File: config.mk
export PLATFORM = asap7
export DESIGN_NAME = capi_get_align_arb
export DESIGN_NICKNAME = d
export VERILOG_FILES = /design/src/rtl/capi_get_align_arb.sv
export SDC_FILE = /design/constraint.sdc
export NUM_CORES = 1
export LEC_CHECK = 0
export BUFFER_PORTS_ARGS = -buffer_cell BUFx4_ASAP7_75t_R
export CELL_PAD_IN_SITES_DETAIL_PLACEMENT = 1
export CELL_PAD_IN_SITES_GLOBAL_PLACEMENT = 1
export CORE_MARGIN = 3
export CORE_UTILIZATION = 29
export CORNER = TC
export CTS_CLUSTER_SIZE = 30
export DETAILED_ROUTE_END_ITERATION = 8
export PLACE_DENSITY = 0.86
export SETUP_SLACK_MARGIN = 5.0
export SYNTH_ARGS = -nofsm -noshare
export SYNTH_HDL_FRONTEND = slang
export SYNTH_SLANG_ARGS = --single-unit
File: constraint.sdc
# times in ps, capacitances in fF
create_clock -name clk -period 440 [get_ports clk]
set_input_delay 88 -clock clk [delete_from_list [all_inputs] [get_ports clk]]
set_output_delay 88 -clock clk [all_outputs]
set_load 1 [all_outputs]
File: src/rtl/capi_get_align_arb.sv
// Packet-level round-robin arbiter sharing one get-data aligner between `ways` requesters.
// Admitted packet owners are queued in order so the aligner output can be steered back to them.
module capi_get_align_arb #(
  parameter int ways       = 4,
  parameter int rc_width   = 1,
  parameter int fifo_depth = 4
) (
  input  logic                     clk,
  input  logic                     reset,
  input  logic [ways-1:0]          i_v,
  output logic [ways-1:0]          i_r,
  input  logic [ways*130-1:0]      i_d,
  input  logic [ways*4-1:0]        i_s,
  input  logic [ways*4-1:0]        i_c,
  input  logic [ways-1:0]          i_e,
  input  logic [ways*rc_width-1:0] i_rc,
  output logic                     a_v,
  input  logic                     a_r,
  output logic [129:0]             a_d,
  output logic [3:0]               a_s,
  output logic [3:0]               a_c,
  output logic                     a_e,
  output logic [rc_width-1:0]      a_rc,
  input  logic                     a_o_v,
  output logic                     a_o_r,
  input  logic                     a_o_e,
  output logic [ways-1:0]          o_v,
  input  logic [ways-1:0]          o_r,
  output logic                     o_busy,
  output logic                     o_err
);

  localparam int IW = (ways > 1) ? $clog2(ways) : 1;
  localparam int FW = $clog2(fifo_depth);
  localparam int DW = 130;

  typedef enum logic {IDLE, LOCK} state_t;

  state_t            state;
  logic [ways-1:0]   gnt;
  logic [IW-1:0]     gnt_id;
  logic [IW-1:0]     rr_ptr;
  logic [IW:0]       pick;
  logic              arb_hit;
  logic [IW-1:0]     arb_id;
  logic              grant;
  logic              a_end_xfer;
  logic              pop;

  logic [IW-1:0]     fifo_mem [fifo_depth];
  logic [FW-1:0]     wr_ptr;
  logic [FW-1:0]     rd_ptr;
  logic [FW:0]       cnt;
  logic              fifo_full;
  logic              fifo_nempty;
  logic [IW-1:0]     head_id;

  // First valid requester at or above ptr, wrapping; {hit, id}.
  function automatic logic [IW:0] rr_pick(input logic [ways-1:0] v, input logic [IW-1:0] ptr);
    logic [IW:0] r;
    int          idx;
    r = '0;
    for (int k = ways - 1; k >= 0; k--) begin
      idx = int'(ptr) + k;
      if (idx >= ways) idx = idx - ways;
      if (v[idx]) r = {1'b1, IW'(idx)};
    end
    return r;
  endfunction

  function automatic logic [IW-1:0] rr_next(input logic [IW-1:0] id);
    return (id == IW'(ways - 1)) ? '0 : id + IW'(1);
  endfunction

  assign pick        = rr_pick(i_v, rr_ptr);
  assign arb_hit     = pick[IW];
  assign arb_id      = pick[IW-1:0];
  assign fifo_full   = (cnt == (FW+1)'(fifo_depth));
  assign fifo_nempty = (cnt != '0);
  assign head_id     = fifo_mem[rd_ptr];

  // Full check uses the pre-pop count, so a pop cycle never opens a slot early.
  assign grant      = (state == IDLE) && arb_hit && !fifo_full;
  assign a_end_xfer = a_v && a_r && a_e;
  assign pop        = a_o_v && a_o_r && a_o_e;

  // Input side: only the locked requester sees the aligner's ready.
  always_comb begin
    a_v  = (state == LOCK) && |(i_v & gnt);
    i_r  = (state == LOCK) ? (gnt & {ways{a_r}}) : '0;
    a_d  = i_d[int'(gnt_id)*DW +: DW];
    a_s  = i_s[int'(gnt_id)*4 +: 4];
    a_c  = i_c[int'(gnt_id)*4 +: 4];
    a_e  = i_e[gnt_id];
    a_rc = i_rc[int'(gnt_id)*rc_width +: rc_width];
  end

  // Output side: the FIFO head owns the aligner output until its end beat.
  always_comb begin
    a_o_r = fifo_nempty && o_r[head_id];
    o_v   = '0;
    for (int k = 0; k < ways; k++) begin
      o_v[k] = a_o_v && fifo_nempty && (head_id == IW'(k));
    end
    o_busy = (state == LOCK) || fifo_nempty;
  end

  always_ff @(posedge clk or posedge reset) begin
    if (reset) begin
      state  <= IDLE;
      gnt    <= '0;
      gnt_id <= '0;
      rr_ptr <= '0;
      wr_ptr <= '0;
      rd_ptr <= '0;
      cnt    <= '0;
      o_err  <= 1'b0;
    end else begin
      case (state)
        IDLE: begin
          if (grant) begin
            gnt    <= {{(ways-1){1'b0}}, 1'b1} << arb_id;
            gnt_id <= arb_id;
            state  <= LOCK;
          end
        end
        LOCK: begin
          if (a_end_xfer) begin
            gnt    <= '0;
            rr_ptr <= rr_next(gnt_id);
            state  <= IDLE;
          end
        end
        default: state <= IDLE;
      endcase

      if (grant) wr_ptr <= wr_ptr + FW'(1);
      if (pop)   rd_ptr <= rd_ptr + FW'(1);
      case ({grant, pop})
        2'b10:   cnt <= cnt + (FW+1)'(1);
        2'b01:   cnt <= cnt - (FW+1)'(1);
        default: cnt <= cnt;
      endcase

      if (a_o_v && !fifo_nempty) o_err <= 1'b1;
    end
  end

  // Owner storage holds data only; validity comes from the reset pointers.
  always_ff @(posedge clk) begin
    if (grant) fifo_mem[wr_ptr] <= arb_id;
  end

endmodule

==> results of run 1 <==
[critical path: stages, from the launching register on]
cell	delay, ps
DFFASRHQNx1_ASAP7_75t_R	81
BUFx24_ASAP7_75t_R	42
AND2x2_ASAP7_75t_R	63
AO21x1_ASAP7_75t_R	25
OA21x2_ASAP7_75t_R	25
BUFx4_ASAP7_75t_R	27
[metrics by stage]
stage	area, um2	total power (uW)
after detailed placement	183.4	2511
after global placement	183.4	2494
final	184.3	2544
after floorplan	109.3	1690
after CTS	183.8	2552
after global routing	184.3	2662
[layer usage]
layer  GRT usage  wire length, um
M2        0.1977             1992
M3        0.2078             2647
M4        0.1422             1614
M5       0.09028              933
M6             0                0
M7             0                0
[Yosys cell counts (3+ instances only)]
cell and n:
AND2x2_ASAP7_75t_R 147, AND3x1_ASAP7_75t_R 11, AO21x1_ASAP7_75t_R 153, AO221x1_ASAP7_75t_R 3, AOI211x1_ASAP7_75t_R 3, BUFx2_ASAP7_75t_R 93, DFFASRHQNx1_ASAP7_75t_R 17, DFFHQNx1_ASAP7_75t_R 8
INVx1_ASAP7_75t_R 300, NAND2x1_ASAP7_75t_R 149, NOR2x1_ASAP7_75t_R 13, OA211x2_ASAP7_75t_R 145, OA21x2_ASAP7_75t_R 148, OAI21x1_ASAP7_75t_R 3, OR3x1_ASAP7_75t_R 3, XNOR2x2_ASAP7_75t_R 6
[flip-flops by register name, summed over array words and instances (netlist names)]
signal and flops:
cnt 3, rd_ptr 2, gnt_id 2, fifo_mem 8, o_err 1, rr_ptr 2, state 1, gnt 4
wr_ptr 2
[repair_timing]
item | in CTS | in global routing
setup endpoints to repair | 0 | 123
resized for setup | 0 | 9
setup buffers | 0 | 1
hold buffers | 0 | 0
[final cells by class]
cell class	count	area, um2	area share
flip-flops and latches	25	8.777	0.04762
well taps	140	4.082	0.02215
multi-input cells	809	79.68	0.4323
clock buffers	3	0.3062	0.001661
tie cells	17	0.7436	0.004034
inverters	301	13.24	0.07182
clock inverters	1	0.1166	0.0006328
repair buffers	748	77.39	0.4198
[power by group]
group / internal [uW] / switching, uW / total (uW)
Combinational: 1400 / 953 / 2350
Sequential: 116 / 41.4 / 157
Clock: 14.1 / 23.1 / 37.3
Total: 1530 / 1020 / 2540
[path summary, 6_finish.rpt]
path                                       startpoint               endpoint  slack [ps]  cells past startpoint
worst min-delay path               gnt[2]$_DFFE_PP0P_     gnt[2]$_DFFE_PP0P_          56                      1
worst max register to register  gnt_id[0]$_DFFE_PP0P_     gnt[0]$_DFFE_PP0P_          87                      9
worst max-delay path            gnt_id[0]$_DFFE_PP0P_                a_d[73]         -40                      5
max in group asynchronous                       reset  rr_ptr[0]$_DFFE_PP0P_         340                      2
min in group asynchronous                       reset      o_err$_DFFE_PP0P_          70                      2
worst min register to register     gnt[2]$_DFFE_PP0P_     gnt[2]$_DFFE_PP0P_          56                      1
[kinds of logic (layout without fill, tap and decap cells)]
group                     Yosys count  count (layout)  synth area share
AOI/OAI and AO/OA                 464             464            0.4428
other                               1              17         0.0004028
DFF                                25              25           0.08083
xor gates and xnor gates            9               9           0.01356
and+or+nand+nor                   336             336            0.2758
buffers and inverters             396            1053            0.1866
==> results.md, run 1 <==
- The library cell used most frequently in the layout, excluding fill and tap cells, is BUFx4_ASAP7_75t_R.
- The number of global-route vias before repair came to approximately 13,000.
- The number of flip-flops and latches in the synthesized netlist is 25.
- The detailed-placement wirelength estimate is ~6.5 mm.
- In this run the cell area of the synthesized design comes to approximately 110 um2.
- Dividing the detail-routed via count by the number of cells gives approximately 6.7.
- The number of placed instances with taps included is 2,039.
- The final standard cell utilization of the core is 0.5059.
- The maximum ir drop on the vdd rail is around 4.9 mV.
- At the pin with the least slew margin, the transition time is ~240 ps.
- The flow ran to the end, but the final reports show violations.
- The buffer type at the clock tree root is BUFx4_ASAP7_75t_R.
- The count of maximum capacitance violations is 0.
- Clock-pin slew was measured on the worst setup and hold paths at about 28 ps.
- For this run, asynchronously set or reset flops after synthesis account for 0.6800.
- The number of inserted diodes is 0.
- The horizontal extent of the die is ~25 um.
- The count of H-tree levels built during CTS is 1.
- The total global routing track utilization is 0.1266.
- The core region is approximately 360 um2.
- For this design the ratio of total power to cell area is about 14,000 nW/um2.
- The number of max-slew violations in the final report was 0.
- For this configuration, the core starts out at a cell density of 0.2980.
- The first global-routing pass estimated about 9.5 mm of wire.
- The boundary pin count is 725.
- The post-route worst hold slack is about 56 ps.
- The slack of the critical path is -39.84 ps.
- The routed layout has around 14,000 vias.
- The detailed-router iteration count before antenna repair is 4.
- The insertion delay of the later-clocked pin in the worst-skew pair is 55 ps.
- The hold violation count in the final report is 0.
- The maximum frequency from static timing analysis is roughly 2.1 GHz.
- The required time at the endpoint of the critical path is about 350 ps.
- The floorplan die height is roughly 25 um.
- The library cells used most frequently in the layout, excluding fill and tap cells, are BUFx4_ASAP7_75t_R, INVx1_ASAP7_75t_R, AO21x1_ASAP7_75t_R, NAND2x1_ASAP7_75t_R, OA21x2_ASAP7_75t_R.
- The largest total area in the synthesized netlist belongs to OA211x2_ASAP7_75t_R.
- The final weighted congestion in routability-driven placement is approximately 0.63.
- No sink is reached through more buffers than the 2 on the longest clock path.
- The worst setup path is captured at an output pin.
- The synthesis-to-layout area growth is 69.75%.
- The final reports fail on negative setup slack.
- Entering global routing, the biggest net connects about 120 pins.
- The type of the worst min-delay path is flop to flop.
- Summed over all cells, the static leakage comes to 0.1707 uW.
- Of the synthesized area, sequential elements account for 0.08083.
- TritonCTS built the clock tree.
- The headroom to the max-slew limit is 0.2353.
- The setup clock skew after layout is ~3.4 ps.
- The type of the worst setup path is flop to output pin.
- The remaining global-route overflow is 0.
- The most used flip-flop cell after synthesis is DFFASRHQNx1_ASAP7_75t_R.
- In this run the worst path has a maximum fanout of ~120.
- The residual DRC count is 0.
- The area share of the largest cell type after synthesis is 0.1557.
- Clock tree synthesis found a total of 25 sinks.
- The detail route stage leaves a number of antenna-violating nets equal to 0.
- At the end of the flow, the number of nets in the layout was about 2,500.
- The worst path in the final design needs a cycle of ~480 ps, including I/O delays and setup.
- The part of the cycle the worst path needs is 1.091.
- The number of cells produced by synthesis is roughly 1,200.
- The number of violations reported at the end of detailed-routing iteration 0 is around 310.
- In this run, CTS created clock tree buffers numbering 3.
- The count of filler cells inserted in the layout is 2,995.
- The count of input and output buffers is a little over 700.
- The mean post-synth cell area is a little under 0.09 um2.
- Setup repair after global routing could not meet its margin everywhere.
- The final setup TNS is -735.1 ps.
- The count of non-filler cells in the finished layout is around 2,000.
- The routed design has 7.189 mm of wire.
- The number of different library cells used by synthesis comes to 34.
- The data arrival time at the worst-slack endpoint is between 300 and 400 ps.
- Setup violations remaining at the end of the flow were counted as 33.
- Yosys attributes the largest share of cell area to OA211x2_ASAP7_75t_R, OA21x2_ASAP7_75t_R, AO21x1_ASAP7_75t_R, INVx1_ASAP7_75t_R, NAND2x1_ASAP7_75t_R.
- The number of placement rows is 70.
- Timing analysis after detailed placement gives a worst setup slack of 70.31 ps.
- The die covers 642.6 um2.
- For this run, the number of Yosys warnings is 1.
- In the final layout, the share of cells above drive strength 1 is 0.6360.
- After detailed routing, the average wire length per cell comes to approximately 3.5 um.
- STA classifies the critical path startpoint as a flop.
Power figures use the tool's default switching activity.
==> run 2, diff against run 1 <==
- ABC_CLOCK_PERIOD_IN_PS: not set -> 440
- CORE_ASPECT_RATIO: not set -> 0.7
- RECOVER_POWER: not set -> 100
==> results.md, run 2 (synthesis results as in run 1) <==
- The run finished with clean final reports.
- In the layout the commonest cells are BUFx4_ASAP7_75t_R, INVx1_ASAP7_75t_R, AO21x1_ASAP7_75t_R, NAND2x1_ASAP7_75t_R, OA21x2_ASAP7_75t_R.
- The setup clock skew after layout is 2.406 ps (-1.015 ps).
- The number of global-route vias before repair is 12,720 (-2.5%).
- The minimum clock period is 434.9 ps (-44.97 ps).
- The number of failing setup endpoints in the final timing report is 0 (-100%).
- The insertion delay of the later-clocked pin in the worst-skew pair is 46 ps (-9 ps).
- The count of nets left with antenna violations after detail routing is 0 (unchanged).
- The worst hold path belongs to the class flop to flop.
- The total global routing track utilization is 0.1293 (+0.002727).
- The TritonCTS buffer count is 3 (unchanged).
- The number of violations reported at the end of detailed-routing iteration 0 came to 250 (-20%).
- The overall via count from detail_route is 13,970 (+2.4%).
- The detailed-route wire length per cell is 3.729 um (+6.0%).
- The number of inserted diodes was 0 (unchanged).
- The largest registers in the layout are fifo_mem x8, gnt x4, cnt x3.
- The routed via count divided by cell count is 6.923 (+3.7%).
- The data arrival time at the worst-slack endpoint is 347 ps (-45 ps).
- The residual DRC count is 0 (unchanged).
- The effective utilization at floorplan is 0.2956 (-0.002402).
- By startpoint and endpoint, the worst setup path is classified as flop to output pin.
- The maximum ir drop on the vdd rail is 4.801 mV (-3.0%).
- The post-route M2 wirelength was 2.091 mm (+5.0%).
- STA classifies the critical path startpoint as a flop.
- The most frequent standard cell in the layout excluding fill and tap cells is BUFx4_ASAP7_75t_R.
- The count of filler cells inserted in the layout is 2,954 (-1.4%).
- fifo_mem holds more flip-flops than any other register.
- The headroom to the max-slew limit is 0.5148 (+0.2795).
- The hold violation count in the final report is 0 (unchanged).
- The maximum frequency from static timing analysis came to 2.300 GHz (+10%).
- The count of clock tree sinks came to 25 (unchanged).
- The M3 wire length is 2.884 mm (+9.0%).
- The required time at the endpoint of the critical path came to 352 ps (about the same).
- The number of placement rows is 59 (-16%).
- The buffer type at the clock tree root is BUFx8_ASAP7_75t_R.
- The boundary pin count is 725 (unchanged).
- The clock input transition at the sequential cells of the worst setup and hold paths came to 18 ps (-10 ps).
- The count of H-tree levels built during CTS is 1 (unchanged).
- The largest fanout on the critical path is 79 (-33%).
- The part of the cycle the worst path needs is 0.9883 (-0.1022).
- The synthesis-to-layout area growth is 69.03%.
- The floorplan die height was 22.19 um (-12%).
- The count of input and output buffers is 724 (unchanged).
- The global-route wire length before repair is 9.673 mm (+2.3%).
- The detailed-router iteration count before antenna repair is 4 (unchanged).
- The number of flip-flops in the largest register is 8 (unchanged).
- STA classifies the critical path endpoint as an output pin.
- The largest net degree at the start of global routing is 164 (+38%).
- The remaining global-route overflow is 0 (unchanged).
- The area of the core came to 367.3 um2 (+0.81%).
- The standby leakage power is 0.1707 uW (about the same).
- The slack of the critical path is 5.128 ps (+44.97 ps).
- The worst-case setup slack after placement came to 62.37 ps (-7.940 ps).
- The cell area after placement is 182.3 um2 (-0.64%).
- The final cell area excluding filler cells is 183.5 um2 (-0.43%).
- The total number of nets in the final design is 2,474 (-0.16%).
- The horizontal extent of the die is 29.13 um (+15%).
- The share of layout cells above drive strength 1 is 0.6337 (-0.002345).
- The CTS tree is done.
- The final setup TNS is 0 ps (+735.1 ps).
- The number of max-slew violations in the final report is 0 (unchanged).
- The M4 layer wire length in the routed design is 1.562 mm (-3.2%).
- The slew of the pin with the lowest slew margin came to 155.3 ps (-89.42 ps).
- The detailed-placement wirelength estimate is 6.641 mm (+2.3%).
- The final weighted congestion in routability-driven placement came to 0.6200 (-1.2%).
- The final wirelength is 7.525 mm (+4.7%).
- The post-route worst hold slack came to 56.31 ps (+0.1177 ps).
- The overall power consumption is 2569 uW (+0.98%).
- The count of maximum capacitance violations is 0 (unchanged).
- Setup repair after global routing could not meet its margin everywhere.
- The total of hold buffers inserted after clock tree synthesis is 0 (unchanged).
- The area of the die is 646.4 um2 (+0.58%).
- The maximum number of buffers from clock root to sink came to 2 (unchanged).
- The ratio of total power to cell area was 14,000 nW/um2 (+1.4%).
==> run 2: cell count changes in the layout (fill, tap and decap cells not counted), sizes merged <==
cell  change
INV       -1
BUF       -3
==> run 2: worst paths after layout <==
check	start	to	slack, ps	depth (start not counted)
worst max register to register	gnt_id[0]$_DFFE_PP0P_	gnt[2]$_DFFE_PP0P_	82	9
max in group asynchronous	reset	rd_ptr[0]$_DFFE_PP0P_	328	2
worst min register to register	gnt[0]$_DFFE_PP0P_	gnt[0]$_DFFE_PP0P_	56	1
worst max-delay path	gnt_id[0]$_DFFE_PP0P_	a_d[71]	5	6
min in group asynchronous	reset	cnt[2]$_DFFE_PP0P_	82	2
worst min-delay path	gnt[0]$_DFFE_PP0P_	gnt[0]$_DFFE_PP0P_	56	1
==> run 2: layout make-up <==
cell class              count  area [um2]  share of cell area
clock buffers               4      0.7290            0.003972
inverters                 301       13.21             0.07197
multi-input cells         809       79.45              0.4328
flip-flops and latches     25       8.777             0.04782
well taps                 118       3.441             0.01875
tie cells                  17      0.7436            0.004051
repair buffers            744       77.20              0.4206
==> run 2: per-stage QoR <==
stage / util / std cells
final: 0.4997 / 2018
after global routing: 0.4997 / 2018
after CTS: 0.4982 / 2015
after detailed placement: 0.4962 / 2011
after global placement: 0.4962 / 2011
after floorplan: - / 1247
==> run 2: report_power, final <==
group	switching, uW	internal, uW	leakage (uW)
sequential	41.5	116	0.00481
combinational	967	1390	0.165
clock	21.4	32.8	0.00102
total	1030	1540	0.171
==> run 2: critical path, stage by stage, from the launching register on <==
cell and delay [ps]:
DFFASRHQNx1_ASAP7_75t_R 73, BUFx6f_ASAP7_75t_R 34, BUFx10_ASAP7_75t_R 38, AND2x2_ASAP7_75t_R 46
AO21x1_ASAP7_75t_R 22, OA21x2_ASAP7_75t_R 23, BUFx4_ASAP7_75t_R 27
==> run 2: layer usage <==
| metal | part of all wire | vias to the layer above | track usage |
|---|---|---|---|
| M7 | 0 | - | 0 |
| M5 | 0.13 | 14 | 0.08442 |
| M6 | 0 | 6 | 0 |
| M4 | 0.21 | 489 | 0.1349 |
| M1 | - | 5263 | - |
| M2 | 0.28 | 6991 | 0.2075 |
| M3 | 0.38 | 1208 | 0.2217 |
==> run 2: what timing repair did <==
| item | in CTS | in global routing |
|---|---|---|
| resized for setup | 0 | 6 |
| setup endpoints to repair | 0 | 107 |
| endpoints found under the hold margin | 0 | 0 |
| setup buffers | 0 | 2 |
==> run 3, diff against run 2 <==
- ABC_AREA: not set -> 1
- ABC_CLOCK_PERIOD_IN_PS: 440 -> 410
- CORE_UTILIZATION: 29 -> 27
- PLACE_DENSITY: 0.86 -> 0.8
- clock period: 440 -> 410 ps (I/O delays scaled with it)
==> results.md, run 3 <==
- The net switching power is 1107 uW (+7.4%).
- The number of failing setup endpoints in the final timing report was 31 (+31).
- The floorplan die height was 22.41 um (+1.0%).
- The buffers plus inverters on the worst setup path was 3 (unchanged).
- The TritonCTS buffer count came to 3 (unchanged).
- The share of the yosys chip area belonging to registers is 0.08448 (+0.003652).
- The final wirelength is 7.794 mm (+3.6%).
- The total number of nets in the final design came to 2,271 (-8.2%).
- The count of non-filler cells in the finished layout is 1,815 (-10%).
- The number of cells produced by synthesis was 1,023 (-17%).
- In the layout the commonest cells are BUFx4_ASAP7_75t_R, AO21x1_ASAP7_75t_R, OA21x2_ASAP7_75t_R, AO22x1_ASAP7_75t_R.
- The clock input transition at the sequential cells of the worst setup and hold paths was 17 ps (about the same).
- The count of nets left with antenna violations after detail routing was 0 (unchanged).
- The netlist area before placement is 103.9 um2 (-4.3%).
- The type of the worst min-delay path is input port to flop.
- The number of placement rows was 59 (unchanged).
- The headroom to the max-slew limit came to 0.4710 (-0.04373).
- The signal on the critical path passes through BUFx6f, BUFx10, AND2x2, AO21x1, AO22x1, BUFx4.
- The detailed-placement wirelength estimate is 6.865 mm (+3.4%).
- The area of the core is 372.5 um2 (+1.4%).
- Ranked by instance count, the synthesized netlist is headed by AO21x1_ASAP7_75t_R, AND2x2_ASAP7_75t_R, OA21x2_ASAP7_75t_R.
- The horizontal extent of the die is 29.45 um (+1.1%).
- The combinational share of power is 0.923 (+0.006).
- Relative to the synthesized area, the layout overhead comes to 72.45%.
- The setup clock skew after layout was 1.844 ps (-0.5623 ps).
- Setup repair after global routing could not meet its margin everywhere.
- The maximum number of buffers from clock root to sink is 2 (unchanged).
- Counting flops per register, the top entry is fifo_mem.
- The routed via count divided by cell count is 7.354 (+6.2%).
- The unique cell type count in the Yosys netlist was 31 (-8.8%).
- The number of violations reported at the end of detailed-routing iteration 0 is 246 (-1.6%).
- The hold violation count in the final report came to 0 (unchanged).
- The number of placed instances with taps included was 1,804 (-10%).
- The number of max-slew violations in the final report is 0 (unchanged).
- The slowest stage of the critical path belongs to the cell DFFASRHQNx1_ASAP7_75t_R.
- The endpoint of the worst hold-timing path is o_err$_DFFE_PP0P_.
- The detailed-route wire length per cell is 4.294 um (+15%).
- The count of H-tree levels built during CTS was 1 (unchanged).
- The power share of the sequential group is 0.057 (-0.004).
- Leaving out fill and tap cells, the most frequent cell in the layout is BUFx4_ASAP7_75t_R.
- Derived from the worst setup path, the maximum achievable clock frequency is between 2 and 2.5 GHz.
- In the final layout, the registers with the most flip-flops are fifo_mem x8, gnt x4, cnt x3.
- The startpoint identified for the worst register-to-register timing path is rd_ptr[1]$_DFFE_PP0P_.
- The part of the total power dissipated in the clock network is 0.019 (-0.002).
- The largest total area in the synthesized netlist belongs to AO22x1_ASAP7_75t_R.
- The count of clock tree sinks is 25 (unchanged).
- The final weighted congestion in routability-driven placement is 0.6136 (-1.0%).
- The total global routing track utilization is 0.1326 (+0.003314).
- The hold path depth is 2 (+1).
- In the post-synthesis netlist, the cell with the most instances is AO21x1_ASAP7_75t_R.
- The largest net degree at the start of global routing is 143 (-13%).
- The ratio of total power to cell area is 14,950 nW/um2 (+6.8%).
- The maximum ir drop on the vdd rail came to 4.549 mV (-5.3%).
- The slew of the pin with the lowest slew margin is 169.3 ps (+13.99 ps).
- The effective utilization at floorplan is 0.2789 (-0.01670).
- The startpoint identified for the worst hold timing path is a_o_v.
- The number of flip-flops in the largest register is 8 (unchanged).
- The peak per-stage delay on the critical path is 65 ps (-8 ps).
- The worst path in the final design needs a cycle of approximately 430 ps, including I/O delays and setup.
- The area share of the largest cell type after synthesis came to 0.1781 (+0.02233).
- The final standard cell utilization of the core came to 0.4810 (-0.01867).
- The endpoint identified for the worst register-to-register timing path is cnt[0]$_DFFE_PP0P_.
- The mean post-synth cell area came to 0.1016 um2 (+15%).
- The total of hold buffers inserted after clock tree synthesis is 0 (unchanged).
- The total internal power is 1572 uW (+2.2%).
- The switching power as a share of total power was 0.4130 (+0.01207).
- The worst setup slack for register-to-register paths is 52 ps (-30 ps).
- The boundary pin count is 725 (unchanged).
- The critical path is of the flop to output pin type.
- The number of flip-flops and latches in the synthesized netlist is 25 (unchanged).
- The slack of the critical path is -20.66 ps (-25.79 ps).
- The overall via count from detail_route is 13,350 (-4.5%).
- The global-route wire length before repair came to 10.07 mm (+4.1%).
- The worst-case setup slack after placement is 41.86 ps (-20.51 ps).
- The post-route worst hold slack is 63.09 ps (+6.778 ps).
- The detailed-router iteration count before antenna repair is 5 (+1).
- The endpoint kind of the worst setup timing path is an output pin.
- The cell family contributing the most delay on the critical path is buffers and inverters.
- The standby leakage power came to 0.1704 uW (-0.16%).
- The insertion delay of the later-clocked pin in the worst-skew pair is 46 ps (about the same).
- The buffer type at the clock tree root is BUFx8_ASAP7_75t_R.
- The data arrival time at the worst-slack endpoint is 349 ps (+2 ps).
- The area of the die was 659.9 um2 (+2.1%).
- TritonCTS built the clock tree.
- The largest fanout on the critical path was 87 (+10%).
- The share of layout cells above drive strength 1 is 0.7113 (+0.07757).
- The final reports fail on negative setup slack.
- The number of global-route vias before repair is 12,420 (-2.3%).
- The flow ran to the end, but the final reports show violations.
- The count of input and output buffers was 724 (unchanged).
- The overall power consumption is 2679 uW (+4.3%).
- The number of inserted diodes was 0 (unchanged).
- The required time at the endpoint of the critical path was 328 ps (-24 ps).
- The count of maximum capacitance violations came to 0 (unchanged).
- The most used flip-flop cell after synthesis is DFFASRHQNx1_ASAP7_75t_R.
- The Yosys warning count is 1 (unchanged).
- The category of the worst setup path launch point is a flop.
- The residual DRC count is 0 (unchanged).
- The remaining global-route overflow came to 0 (unchanged).
- The proportion of synthesized flip-flops having asynchronous set or reset is 0.6800 (unchanged).
- Of the available clock period, the critical path in the final layout requires 1.050.
- The depth of the most critical reg-to-reg path was 10 (+1).
- Ranked by total cell area, the synthesized netlist is headed by AO22x1_ASAP7_75t_R, OA21x2_ASAP7_75t_R, AO21x1_ASAP7_75t_R, AND2x2_ASAP7_75t_R, OR2x2_ASAP7_75t_R.
[run 3: changes by cell type in the layout (fill, tap and decap cells not counted), moves of 5 or more]
| cell | previous run | this run |
|---|---|---|
| INVx1_ASAP7_75t_R | 300 | 41 |
| OAI21x1_ASAP7_75t_R | 3 | 25 |
| XNOR2x2_ASAP7_75t_R | 6 | 0 |
| AO22x1_ASAP7_75t_R | 2 | 141 |
| AND2x2_ASAP7_75t_R | 146 | 140 |
| NOR2x1_ASAP7_75t_R | 13 | 25 |
| AND2x4_ASAP7_75t_R | 3 | 8 |
| AOI21x1_ASAP7_75t_R | 2 | 13 |
| NAND2x1_ASAP7_75t_R | 149 | 28 |
| OA211x2_ASAP7_75t_R | 145 | 0 |
| OR2x2_ASAP7_75t_R | 2 | 140 |
[run 3: kinds of logic after synthesis]
kind of cell,after synthesis,share of synthesized area
compound gates,480,0.4955
other cells,1,0.0004210
flops,25,0.08448
simple gates,366,0.3159
xor+xnor,6,0.009402
buf+inv,145,0.09430
[run 3: worst max path at each step]
| stage | slack [ps] | to | cells past startpoint | startpoint |
|---|---|---|---|---|
| 2_1_floorplan | 103 | cnt[0]$_DFFE_PP0P_ | 11 | rd_ptr[1]$_DFFE_PP0P_ |
| 4_1_cts | 11 | a_c[3] | 6 | gnt_id[0]$_DFFE_PP0P_ |
| 5_1_grt | -25 | a_d[49] | 6 | gnt_id[0]$_DFFE_PP0P_ |
| 6_report | -21 | a_d[49] | 6 | gnt_id[0]$_DFFE_PP0P_ |
| 3_3_place_gp | 46 | a_d[115] | 6 | gnt_id[0]$_DFFE_PP0P_ |
| 3_5_place_dp | 42 | a_d[115] | 6 | gnt_id[0]$_DFFE_PP0P_ |
[run 3: area by class of cell]
type                       count  area, um2
inverter                      46      2.304
sequential                    25      8.777
tap                          118      3.441
multi-input combinational    852      85.61
tie                           17     0.7436
timing repair buffer         753      77.67
clock buffer                   4     0.6269
fill                        2802      193.3
[run 3: timing repair]
item	CTS	global route
pin swaps	0	2
resized for setup	2	17
endpoints found under the setup margin	29	71
cloned	0	1
setup buffers	1	5
[run 3: stage by stage]
step                      cell area, um2  TNS [ps]
after floorplan                    104.6         0
after global placement             177.2         0
after detailed placement           177.2         0
after CTS                          178.0         0
after global routing               179.2    -688.5
final                              179.2    -449.0
[run 3: layer usage]
metal  vias up  global-route usage  wire, um
M3        1147              0.2167      2897
M6           6           0.0006352         4
M4         545              0.1253      1468
M2        6748              0.2167      2252
M5           8              0.1097      1171
M7           -                   0         0
M1        4894                   -         -
[run 3: worst register-to-register path, delay by kind of cell (launching register included)]
kind,cells,stage delay [ps]
compound gates,3,88
xor+xnor,1,24
buf+inv,2,66
flops,1,56
simple gates,4,105
[run 3: power groups by stage]
stage	logic, uW	registers, uW	clock network (uW)
4_1_cts	2460	158	52.1
2_1_floorplan	1600	143	0
3_5_place_dp	2450	161	0
6_report	2470	153	51.5
3_3_place_gp	2440	160	0
5_1_grt	2590	156	54.0
